===== src/rtl/shift_seq.sv =====
// Iterative barrel-free shifter: LSL/LSR/ASR/ROR by 0..31, at most STEP bits per cycle.
// Latency: done pulses 1 + ceil(shamt/STEP) cycles after accept (1 cycle for bypass or shamt=0).
// Handshake: ready only in IDLE; start outside IDLE is ignored and never queued.
module shift_seq #(
  parameter int WIDTH = 32,
  parameter int STEP  = 4
) (
  input  logic             clk,
  input  logic             reset,
  input  logic             start,
  output logic             ready,
  input  logic             bypass,
  input  logic [1:0]       sh,
  input  logic [4:0]       shamt,
  input  logic [WIDTH-1:0] din,
  output logic             busy,
  output logic             done,
  output logic [WIDTH-1:0] result
);

  typedef enum logic [1:0] {
    IDLE  = 2'd0,
    SHIFT = 2'd1,
    DONE  = 2'd2
  } state_t;

  localparam logic [4:0] STEP5 = 5'(STEP);

  state_t             state;
  state_t             state_nxt;
  logic [WIDTH-1:0]   acc;
  logic [WIDTH-1:0]   acc_step;
  logic [2*WIDTH-1:0] rot;
  logic [4:0]         rem;
  logic [4:0]         rem_nxt;
  logic [4:0]         n;
  logic [1:0]         op;
  logic               skip;

  // A request that needs no shifting goes straight to DONE with din as the result.
  assign skip = bypass || (shamt == 5'd0);

  // One iteration: shift acc by n = min(rem, STEP) using the captured shift type.
  always_comb begin
    n        = (rem < STEP5) ? rem : STEP5;
    rem_nxt  = rem - n;
    rot      = {acc, acc} >> n;
    acc_step = acc;
    case (op)
      2'b00:   acc_step = acc << n;
      2'b01:   acc_step = acc >> n;
      2'b10:   acc_step = $signed(acc) >>> n;
      default: acc_step = rot[WIDTH-1:0];
    endcase
  end

  // State register.
  always_ff @(posedge clk or posedge reset) begin
    if (reset) begin
      state <= IDLE;
    end else begin
      state <= state_nxt;
    end
  end

  // Next-state and status outputs; all status flags decode directly from state.
  always_comb begin
    state_nxt = state;
    ready     = 1'b0;
    busy      = 1'b0;
    done      = 1'b0;
    case (state)
      IDLE: begin
        ready = 1'b1;
        if (start) begin
          state_nxt = skip ? DONE : SHIFT;
        end
      end
      SHIFT: begin
        busy = 1'b1;
        if (rem_nxt == 5'd0) begin
          state_nxt = DONE;
        end
      end
      DONE: begin
        done      = 1'b1;
        state_nxt = IDLE;
      end
      default: state_nxt = IDLE;
    endcase
  end

  // Datapath: capture on accept, iterate in SHIFT, load result only on entry to DONE.
  always_ff @(posedge clk or posedge reset) begin
    if (reset) begin
      acc    <= '0;
      rem    <= '0;
      op     <= '0;
      result <= '0;
    end else begin
      case (state)
        IDLE: begin
          if (start) begin
            acc <= din;
            rem <= shamt;
            op  <= sh;
            if (skip) begin
              result <= din;
            end
          end
        end
        SHIFT: begin
          acc <= acc_step;
          rem <= rem_nxt;
          if (rem_nxt == 5'd0) begin
            result <= acc_step;
          end
        end
        default: ;
      endcase
    end
  end

endmodule


===== config.mk =====
export PLATFORM = ihp-sg13g2
export DESIGN_NAME = shift_seq
export DESIGN_NICKNAME = d
export VERILOG_FILES = /design/src/rtl/shift_seq.sv
export SDC_FILE = /design/constraint.sdc
export NUM_CORES = 1
export LEC_CHECK = 0
export BUFFER_PORTS_ARGS = -buffer_cell sg13g2_buf_1
export CORE_MARGIN = 25
export CORE_UTILIZATION = 51
export CTS_BUF_LIST = sg13g2_buf_8
export CTS_CLUSTER_SIZE = 4
export DETAILED_ROUTE_END_ITERATION = 8
export PLACE_DENSITY = 0.73
export SETUP_SLACK_MARGIN = 0.4
export SYNTH_ARGS = -nofsm -noshare
export SYNTH_HDL_FRONTEND = slang
export SYNTH_SLANG_ARGS = --single-unit

===== constraint.sdc =====
create_clock -name clk -period 2.55 [get_ports clk]
set_input_delay 0.6375 -clock clk [delete_from_list [all_inputs] [get_ports clk]]
set_output_delay 0.6375 -clock clk [all_outputs]
set_load 0.01 [all_outputs]

; ---- After elaboration in Yosys (flattened, before gate mapping)
; Cells that the tools add are included.
[totals]
output_inout_bits = 35
ff_bits = 73
wordCells = 45
[op_classes]
mux = 17
order_cmp = 1
shift = 4
n_eq_ne = 7
n_reduce_logical = 10
addsub = 1
[op_table]
columns = op, n
row1 = 32-bit two-way mux, 4
row2 = 32-bit case mux with 2 select lines, 2
row3 = 32-bit case mux with 3 select lines, 1
row4 = 64-bit by 5-bit right shift with 32-bit output, 1
row5 = 32-bit by 5-bit left shift with 32-bit output, 1
row6 = 32-bit by 5-bit right shift with 32-bit output, 1
row7 = 32-bit by 5-bit >>> shifter with 32-bit output, 1
row8 = 5-bit logical NOT, 2
row9 = 5-bit two-way mux, 2
row10 = 5-bit case mux with 2 select lines, 1
row11 = 2-bit two-way mux, 3
row12 = 2-bit != test (second input constant), 3
row13 = 2-bit AND reduction, 3
row14 = 5-bit by 3-bit less-than comparator with 1-bit output (second input constant), 1
row15 = 5-bit subtractor, 1
row16 = 2-bit by 1-bit == test with 1-bit output (second input constant), 2
row17 = 2-bit == test (second input constant), 2
row18 = 2-bit logical NOT, 2
row19 = 2-bit case mux with 2 select lines, 1
row20 = 4-bit AND reduction, 1
row21 = 1-bit two-way mux, 3
row22 = 2-bit nonzero test, 1
row23 = 1-bit logical OR, 1

; ---- Depth between registers and ports, before layout
; Gate-level depths: netlist of run 1.
[depth]
word_depth = 6
ltp_mapped = 10
mapped_depth_nobuf = 7

; ---- Worst setup path before layout of run 1
; No wires, ideal clock.
[synth_path]
path_type = input -> register
start = input port shamt[0]
end = register result[28]
path_buffers = 2
cell_stages = 8
path_slack_ps = 909
required_time_ps = 2428
t_arrival_ps = 1518
path_cell_list = nor4_1 -> nor2b_1 -> nor4_1 -> or3_1 -> buf_2 -> inv_2 -> buf_2 -> mux2_1
[synth_between]
elab_chain_cells = 4
[synth_rtl]
columns = element, line_no
row1 = from (decl), 14  ; input logic [4:0] shamt,
row2 = 5-bit logical NOT, 41  ; assign skip = bypass || (shamt == 5'd0);
row3 = 1-bit logical OR, 41
row4 = 2-bit != test (no line), -
row5 = 4-bit AND reduction (no line), -
row6 = to (signal assigned), 108  ; result <= din;
row7 = to (signal assigned), 116  ; result <= acc_step;
row8 = to (decl), 18  ; output logic [WIDTH-1:0] result
; Every way passes these cells.
; A chain may end at the register's enable or synchronous reset.

; ---- Worst setup path in the final report of run 1
[layout_path]
start = register rem[3]
end = register acc[12]
[layout_between]
elab_chain_cells = 5
[layout_rtl]
columns = element, line_no
row1 = from (decl), 34  ; logic [4:0] rem;
row2 = from (signal assigned), 105  ; rem <= shamt;
row3 = from (signal assigned), 114  ; rem <= rem_nxt;
row4 = 5-bit by 3-bit less-than comparator with 1-bit output, 45  ; n = (rem < STEP5) ? rem : STEP5;
row5 = 5-bit two-way mux *, 45
row6 = "64-bit by 5-bit right shift with 32-bit output, or another cell as far along", 47  ; rot = {acc, acc} >> n;
row7 = 32-bit case mux with 3 select lines *, 49  ; case (op)
row8 = 32-bit case mux with 2 select lines *, 101  ; case (state)
row9 = to (signal assigned), 104  ; acc <= din;
row10 = to (signal assigned), 113  ; acc <= acc_step;
row11 = to (decl), 31  ; logic [WIDTH-1:0] acc;
; Every way passes the cells marked *; elsewhere a longest branch is shown, timed or not.

==> results of run 1 <==
worst register-to-register path, delay by kind of cell (launching register included):
kind,cells,stage delay [ns]
compound gates,1,0.07
buf+inv,1,0.36
flops,1,0.24
mux,2,0.52
simple gates,3,0.60
how the worst max path moves through the flow:
stage | startpoint | end | slack, ns | depth (start not counted)
detailed placement | shamt[0] | result[11] | 0.52 | 8
floorplan | reset | acc[0] | 0.43 | 1
CTS | rem[3] | acc[12] | 0.65 | 7
global placement | shamt[0] | result[3] | 0.62 | 8
global route | rem[4] | result[21] | 0.53 | 9
finish | rem[3] | acc[12] | 0.63 | 7
per-stage QoR:
step                utilization  setup WS (ns)  hold WS (ns)
floorplan                     -          0.434         0.287
global placement          0.556          0.617         0.277
detailed placement        0.556          0.521         0.278
CTS                       0.578          0.652         0.287
global route              0.578          0.527         0.301
finish                    0.578          0.629         0.280
cells in the mapped netlist:
cell type / count / share of area
nor2_2: 1 / 0.0010
nor2b_1: 5 / 0.0042
and2_1: 4 / 0.0034
nor4_1: 3 / 0.0031
buf_16: 1 / 0.0042
nor3_1: 15 / 0.013
nor3_2: 1 / 0.0015
nand4_1: 2 / 0.0020
buf_2: 26 / 0.022
dfrbpq_1: 73 / 0.33
or2_1: 2 / 0.0017
and4_1: 2 / 0.0027
nand2b_1: 8 / 0.0068
inv_1: 48 / 0.024
nand3b_1: 2 / 0.0024
mux2_1: 36 / 0.061
buf_1: 57 / 0.039
nand2_1: 48 / 0.033
buf_8: 3 / 0.0066
a22oi_1: 48 / 0.049
mux4_1: 46 / 0.16
buf_4: 8 / 0.011
and3_1: 3 / 0.0036
nand3_1: 19 / 0.016
a21oi_1: 89 / 0.075
a21o_1: 7 / 0.0083
or3_1: 5 / 0.0059
nor2_1: 25 / 0.017
o21ai_1: 73 / 0.062
a221oi_1: 13 / 0.018
inv_2: 2 / 0.0014
or4_1: 3 / 0.0041
power groups by stage:
stage                     sequential, mW  clock, mW  combinational, mW
after floorplan                     2.53          0               3.37
after CTS                           2.74      0.850               4.15
after global placement              2.74          0               4.03
final                               2.75      0.834               4.21
after detailed placement            2.75          0               4.14
after global routing                2.81      0.897               4.54
metal layers:
layer / wire length [µm] / share of wire / global-route usage
Metal3: 12300 / 0.47 / 0.152
Metal2: 12000 / 0.46 / 0.214
Metal4: 1670 / 0.064 / 0.00217
Metal5: 116 / 0.0044 / 0
layout by cell type (no fill, tap or decap), types with 3 or more instances in the layout:
| cell type | netlist | final |
|---|---|---|
| nor2b_1 | 5 | 5 |
| a22oi_1 | 48 | 48 |
| or3_1 | 5 | 5 |
| o21ai_1 | 73 | 73 |
| nand3_1 | 19 | 19 |
| and2_1 | 4 | 4 |
| nand2_1 | 48 | 48 |
| a21oi_1 | 89 | 89 |
| buf_8 | 3 | 17 |
| and3_1 | 3 | 3 |
| inv_1 | 48 | 55 |
| nor4_1 | 3 | 3 |
| or4_1 | 3 | 3 |
| dfrbpq_1 | 73 | 73 |
| mux2_1 | 36 | 36 |
| a221oi_1 | 13 | 13 |
| mux4_1 | 46 | 46 |
| nor2_1 | 25 | 25 |
| a21o_1 | 7 | 7 |
| nand2b_1 | 8 | 8 |
| buf_2 | 26 | 3 |
| nor3_1 | 15 | 15 |
| buf_1 | 57 | 187 |
state kept, by name, summed over array words and instances, names as in the netlist:
name / count
rem: 5
result: 32
op: 2
acc: 32
state: 2
area by class of cell:
type                       count  area (µm²)
fill                        1073        8500
clock inverter                 7        38.1
inverter                      50         276
timing repair buffer         190        1380
multi-input combinational    460        5970
clock buffer                  17         401
sequential                    73        3580
logic make-up after synthesis:
family,Yosys count,synth area share
and+or+nand+nor,148,0.121
AOI/OAI and AO/OA,230,0.212
muxes,82,0.225
buffers and inverters,145,0.108
DFF,73,0.334
==> flow_summary.ini, run 1 <==
[power]
finalPower_mw = 7.80
p_leak_nw = 597
clkPwrFrac = 0.107
vdd_drop_max_mv = 9.63
power_switching_mw = 3.07
p_seq_frac = 0.353
power.density_nw_per_um2 = 670
p_int_mw = 4.73
p_comb_frac = 0.540
p_sw_frac = 0.393

[placed_design]
dpl_cell_area_um2 = 11200
place.detailed.hpwl_um = 20700
dp_cells = 773
portBuffers = 77
gp_routability_congestion = 0.578

[cells_and_area]
num_antenna_cells = 0
finalNonFillerCells = 797
syn_to_final_growth_pct = 8.80
nets = 835
final_layout_size_suffix_gt1_frac = 0.0301
fin_area_um2 = 11600

[clocking]
cts_hold_repair.buffers = 0
path_clk_slew_ns = 0.03
clock-sinks = 73
htree_num_levels = 4
ctsResizeCount = 0
cts_root_buffer = buf_8
clockBufferDepth = 2
cts_made_buffers = 17
cts_tree = done
cts_setup_buffers = 0
clock_latency_ns = 0.24

[global_route]
grt_pass1_wl_um = 40600
grt_max_degree = 17
track_usage = 0.0903
grt_pass1_vias = 5840
antenna_found_initial = 0
grt_overflow_total = 0

[hold_path]
hold_end = result[5]
min_delay_path_depth = 2
hp-start = result[5]
hold_class = reg2reg

[timing]
slew_viol_final = 0
finalSetupViolations = 0
rsz0062_at_grt = no
period_share = 0.753
clock.fmax_mhz = 520
min_period_ns = 1.92
relSlewSlack = 0.854
drv_fanout = 1
fin_setup_tns_ns = 0
fin_skew_ns = 0.0106
hold_viol_final = 0
worst_slew_pin_slew_ns = 0.366

[setup_path]
r2r_start = rem[3]
criticalPathCategory = reg2reg
critPathMaxStageDelay_ns = 0.36
crit_path_start_kind = flip-flop
arrival_ns = 2.02
ff2ff_path_depth = 7
crit_path_end_kind = flip-flop
r2r_end = acc[12]
crit_buf_inv = 1
worstPathRequired_ns = 2.65
path_cells = or3_1 > nor2_2 > buf_1 > mux4_1 > mux4_1 > nand2_1 > a22oi_1
crit_top_cell = mux4_1
reg2reg_slack_ns = 0.63
critPathSlowestCell = buf_1
crit_fanout = 8
critPathTopFamily = simple AND/OR/NAND/NOR gates

[route]
antenna_left = 0
drc = 0
via_per_inst = 7.37
wire_per_inst_um = 32.8
vias = 5872
finalWirelength_um = 26200
first_iter_violations = 489
first_pass_iters = 5

[logic_synthesis]
seq_area_frac_synth = 0.334
synth_cell_types = 32
syn_avg_cell_area_um2 = 15.8
synth_seq_cells = 73
syn-cell-area_um2 = 10700
synth_fp_nets = 721
ys_warn_count = 1
netlist_instances = 678

[outcome]
status = finished with violations
violations = fanout limit

[floorplanning]
die_w_um = 195
num_rows = 37
die_h_um = 195
fp.dieArea_um2 = 38000
core_um2 = 20100
io_pins = 78
taps = 0
start_util = 0.531

[run]
cap_violations = 0
Power figures use the tool's default switching activity.
==> inputs of run 2 (changes only) <==
ABC_AREA = 1   (was default)
clock period = 1.8 ns   (was 2.55 ns; I/O delays follow)
==> run 2 against run 1 <==
  * The run still ends with fanout limit unresolved
  * Hold slack improved by 0.0088 ns
  * Non-clock buffer count rose by 54
  * Critical path type unchanged
  * Cell count rose by 36%
  * Sequential share of layout area fell by 2.9 points
  * Critical path depth rose by 12
==> flow_summary.ini, run 2 <==
[setup_path]
crit_path_start_kind = flip-flop
arrival_ns = 1.63
crit_fanout = 2
worstPathRequired_ns = 1.89
crit_path_end_kind = flip-flop
criticalPathCategory = reg2reg

[placed_design]
portBuffers = 77
gp_routability_congestion = 0.516
place.detailed.hpwl_um = 19100
post-place-ws_ns = 0.158

[hold_path]
hold_class = reg2reg

[route]
first_iter_violations = 288
vias = 6440
first_pass_iters = 4
finalWirelength_um = 25500
drc = 0
antenna_left = 0
top_layer_used = Metal5
dr_wl_metal4_um = 1330
via_per_inst = 5.95
wl_metal2_um = 12900
routed-wl-metal3_um = 11300
wire_per_inst_um = 23.6

[logic_synthesis]
ys_warn_count = 1
syn_avg_cell_area_um2 = 11.5
ys.flop_type = dfrbpq_1
synth_cell_types = 24
netlist.area_leader.share = 0.357
ys_top_cells_by_count = nand2_1 (415), nand3_1 (74), dfrbpq_1 (73), a21oi_1 (54), o21ai_1 (38)
synth_seq_cells = 73
synth_fp_nets = 912
synth.most_common_cell = nand2_1
netlist_instances = 869
synthTopCellsByArea = dfrbpq_1 (36%), nand2_1 (30%), nand3_1 (6.7%)
syn-cell-area_um2 = 10000
yosysTopAreaCell = dfrbpq_1
seq_area_frac_synth = 0.357

[clocking]
clock-sinks = 73
cts_made_buffers = 17
htree_num_levels = 4
clockBufferDepth = 2
cts_tree = done
clock_latency_ns = 0.23
path_clk_slew_ns = 0.03
cts_root_buffer = buf_8

[floorplanning]
core_um2 = 18900
io_pins = 78
die_w_um = 190
taps = 0
start_util = 0.529
die_h_um = 190
num_rows = 36
fp.dieArea_um2 = 36100

[outcome]
violations = fanout limit
status = finished with violations

[timing]
fin_skew_ns = 0.00398
min_period_ns = 1.54
drv_fanout = 1
relSlewSlack = 0.905
fin_setup_tns_ns = 0
rsz0062_at_grt = yes
slew_viol_final = 0
finalSetupViolations = 0
clock.fmax_mhz = 650
worst_slew_pin_slew_ns = 0.239
period_share = 0.855
hold_viol_final = 0
fin_ws_ns = 0.261

[power]
vdd_drop_max_mv = 37.8
finalPower_mw = 10.2
p_leak_nw = 458
power.density_nw_per_um2 = 791

[global_route]
grt_pass1_wl_um = 38600
grt_max_degree = 17
track_usage = 0.0904
antenna_found_initial = 0
grt_pass1_vias = 6284
grt_overflow_total = 0

[cells_and_area]
final_layout_size_suffix_gt1_frac = 0.224
num-fill-cells = 1027
syn_to_final_growth_pct = 28.4
mostFrequentLayoutCell = nand2_1
num_antenna_cells = 0
nets = 1120
final_cell_mix = nand2_1 (314), buf_1 (171), nand2_2 (113), nand3_1 (74), dfrbpq_1 (71)
reg.largest.list = acc x32, result x32, rem x5

[run]
cap_violations = 0
-- run 2: cell count changes after synthesis, sizes merged, moves of 32 or more --
cell / previous run / this run
a22oi: 48 / 16
mux4: 46 / 0
o21ai: 73 / 38
a21oi: 89 / 56
buf: 95 / 55
nand3: 19 / 74
mux2: 36 / 0
nand2: 48 / 427
-- run 2: path summary, 6_finish.rpt --
kind | start | endpoint | slack [ns] | depth (start not counted)
max | rem[3] | rem[4] | 0.26 | 19
min | result[18] | result[18] | 0.29 | 2
max reg2reg | rem[3] | rem[4] | 0.26 | 19
min reg2reg | result[18] | result[18] | 0.29 | 2
max in group asynchronous | reset | acc[3] | 0.80 | 4
min in group asynchronous | reset | result[7] | 0.46 | 2
-- run 2: per-stage QoR --
step	instance area, µm²	util	cells	hold WS [ns]
3_3_place_gp	10900	0.577	1000	0.279
3_5_place_dp	10900	0.577	1000	0.283
6_report	12900	0.678	1082	0.289
5_1_grt	12900	0.678	1082	0.307
4_1_cts	11900	0.629	1052	0.292
2_1_floorplan	10000	-	869	0.277
-- run 2: cell type report --
class	instances	area [µm²]	share of cell area
clock buffers	17	401	0.0312
clock inverters	7	38.1	0.00296
inverters	37	218	0.0169
multi-input cells	704	6180	0.481
flip-flops and latches	73	3580	0.279
repair buffers	244	2440	0.190
-- run 2: what timing repair did --
item / CTS / global route
hold buffers: 0 / 0
gates resized for setup: 73 / 145
setup buffers: 28 / 30
endpoints found under the setup margin: 64 / 67
pin swaps: 23 / 60
-- run 2: worst max-delay path, cell delays in order (launching register included) --
cell,delay (ns)
dfrbpq_2,0.18
nor2_2,0.07
buf_1,0.08
buf_2,0.08
buf_1,0.06
buf_1,0.06
buf_1,0.07
buf_1,0.07
buf_1,0.08
buf_1,0.07
buf_1,0.08
buf_1,0.08
buf_1,0.07
buf_1,0.07
nor2_2,0.04
a21oi_2,0.08
inv_2,0.04
nand2_2,0.04
nand2_1,0.06
o21ai_1,0.04
-- run 2: cell families (layout without fill, tap and decap cells) --
group,after synthesis,in the layout,synth area share
compound gates,116,116,0.111
buf+inv,92,305,0.0727
flops,73,73,0.357
simple gates,588,588,0.459
-- run 2: metal layers --
layer / up-vias / track usage
Metal5: - / 0
Metal3: 238 / 0.147
Metal1: 3271 / -
Metal4: 5 / 0.000984
Metal2: 2926 / 0.221
-- run 2: report_power, final --
| part | switching (mW) | internal, mW |
|---|---|---|
| Sequential | 0.371 | 3.31 |
| Clock | 0.460 | 0.698 |
| Combinational | 3.19 | 2.14 |
| Total | 4.02 | 6.15 |
==> inputs of run 3 (changes only) <==
ABC_AREA = 0   (was 1)
CTS_CLUSTER_DIAMETER = 60   (was default)
REMOVE_ABC_BUFFERS = 1   (was default)
==> run 3 against run 2 <==
  * The flow still finishes with violations (fanout limit)
  * Wire length is 1.1% lower
  * Setup slack gained 0.11 ns
  * Flip-flop and latch count unchanged
  * Via count shrank 8.1%
  * Non-clock buffer count decreased by 14
  * Core utilization is 5.7 points lower
  * First-iteration DRC count up 21%
  * Combinational power increased by 26%
  * Clock power is essentially flat
  * Total power rose by 15%
  * Register-to-register slack improved by 0.11 ns
  * Critical endpoint is now result[30]
  * Highest routed layer unchanged
==> flow_summary.ini, run 3 (synthesized netlist as in run 1, its figures left out) <==
[outcome]
status = finished with violations
violations = fanout limit

[route]
wire_per_inst_um = 30.2
via_per_inst = 7.07
antenna_left = 0
vias = 5916
drc = 0
finalWirelength_um = 25200
first_pass_iters = 4
first_iter_violations = 348

[clocking]
cts_hold_repair.buffers = 0
path_clk_slew_ns = 0.03
clock_latency_ns = 0.23
clock-sinks = 73
cts_root_buffer = buf_8
cts_made_buffers = 17
htree_num_levels = 4
clockBufferDepth = 2
cts_tree = done

[timing]
relSlewSlack = 0.871
worst_slew_pin_slew_ns = 0.322
hold_viol_final = 0
fin_ws_ns = 0.370
drv_fanout = 1
period_share = 0.795
clock.fmax_mhz = 699
rsz0062_at_grt = yes
min_period_ns = 1.43
slew_viol_final = 0
finalSetupViolations = 0
hold_ws_ns = 0.279
fin_skew_ns = 0.00649

[setup_path]
criticalPathCategory = reg2reg
crit_path_start_kind = flip-flop
critical_path.startpoint = rem[2]
crit_path_end_kind = flip-flop
critPathMaxStageDelay_ns = 0.23
worstPathRequired_ns = 1.91
crit_top_cell = o21ai_1
critPathSlowestCell = a221oi_1
r2r_start = rem[2]
path_cells = or3_1 > buf_4 > buf_1 > o21ai_1 > a21oi_1 > a21o_1 > a221oi_1 > o21ai_1
crit_fanout = 8
arrival_ns = 1.54

[power]
clkPwrFrac = 0.098
power_switching_mw = 4.38
p_seq_frac = 0.332
power.density_nw_per_um2 = 936
p_comb_frac = 0.570
p_leak_nw = 559
vdd_drop_max_mv = 8.67
p_sw_frac = 0.374
p_int_mw = 7.34

[cells_and_area]
mostFrequentLayoutCell = buf_1
finalNonFillerCells = 837
num_antenna_cells = 0
syn_to_final_growth_pct = 17.0
num-fill-cells = 1034
reg.largest.list = acc x32, result x32, rem x5
final_util = 0.622
final_layout_size_suffix_gt1_frac = 0.147
final_cell_mix = buf_1 (155), a21oi_1 (87), o21ai_1 (73), dfrbpq_1 (67), inv_1 (53)
nets = 875
fin_area_um2 = 12500

[floorplanning]
core_um2 = 20100
start_util = 0.531
num_rows = 37
fp.dieArea_um2 = 38000
die_h_um = 195
io_pins = 78
taps = 0
die_w_um = 195

[hold_path]
hp-start = result[5]
hold_class = reg2reg

[global_route]
grt_overflow_total = 0
grt_max_degree = 17
antenna_found_initial = 0
track_usage = 0.0863
grt_pass1_wl_um = 39200
grt_pass1_vias = 5910

[placed_design]
gp_routability_congestion = 0.518
post-place-ws_ns = 0.159
dp_cells = 789
portBuffers = 77
dpl_cell_area_um2 = 11500
place.detailed.hpwl_um = 19400

[run]
cap_violations = 0
run 3: cell types whose count changed in the layout (fill, tap and decap cells not counted), sizes merged, moves of 33 or more:
cell / delta
mux2: +36
nand3: -55
o21ai: +35
mux4: +46
a21oi: +33
nand2: -379
run 3: through the flow:
stage	setup TNS, ns	total power, mW
global placement	0	9.77
global route	0	12.4
CTS	0	11.3
detailed placement	0	9.91
finish	0	11.7
floorplan	-71.38	8.00
run 3: timing repair:
item	CTS	global route
setup buffers	12	12
gates resized for setup	36	57
endpoints found under the setup margin	63	65
pin swaps	14	31
run 3: path summary, 6_finish.rpt:
path                         endpoint  slack, ns  cells after the start
setup / recovery           result[30]       0.37                      8
hold / removal              result[5]       0.28                      2
setup reg to reg           result[30]       0.37                      8
hold reg to reg             result[5]       0.28                      2
max in group asynchronous     acc[20]       0.84                      4
min in group asynchronous      acc[4]       0.51                      2
run 3: routing by layer:
| layer | vias to the layer above | wire (µm) | track usage |
|---|---|---|---|
| Metal1 | 2901 | - | - |
| Metal2 | 2821 | 12700 | 0.213 |
| Metal3 | 191 | 11500 | 0.140 |
| Metal4 | 3 | 977 | 0.000457 |
| Metal5 | - | 34 | 0 |
run 3: worst max-delay path: cells and delay by family, from the launching register on:
kind / cells / cell delay, ns
and+or+nand+nor: 1 / 0.21
buffers and inverters: 2 / 0.23
AOI/OAI and AO/OA: 5 / 0.68
DFF: 1 / 0.19
run 3: power groups by stage:
stage / logic, mW / registers [mW] / clock network, mW
3_3_place_gp: 5.90 / 3.87 / 0
3_5_place_dp: 6.02 / 3.89 / 0
6_report: 6.69 / 3.89 / 1.15
4_1_cts: 6.27 / 3.88 / 1.17
5_1_grt: 7.22 / 3.97 / 1.24
2_1_floorplan: 3.93 / 4.06 / 0
run 3: layout make-up:
type | count | area, µm² | share of cell area
Inverter | 50 | 279 | 0.0223
Clock inverter | 7 | 38.1 | 0.00304
Multi-Input combinational cell | 460 | 6050 | 0.484
Clock buffer | 17 | 401 | 0.0320
Timing Repair Buffer | 230 | 2160 | 0.173
Sequential cell | 73 | 3590 | 0.286
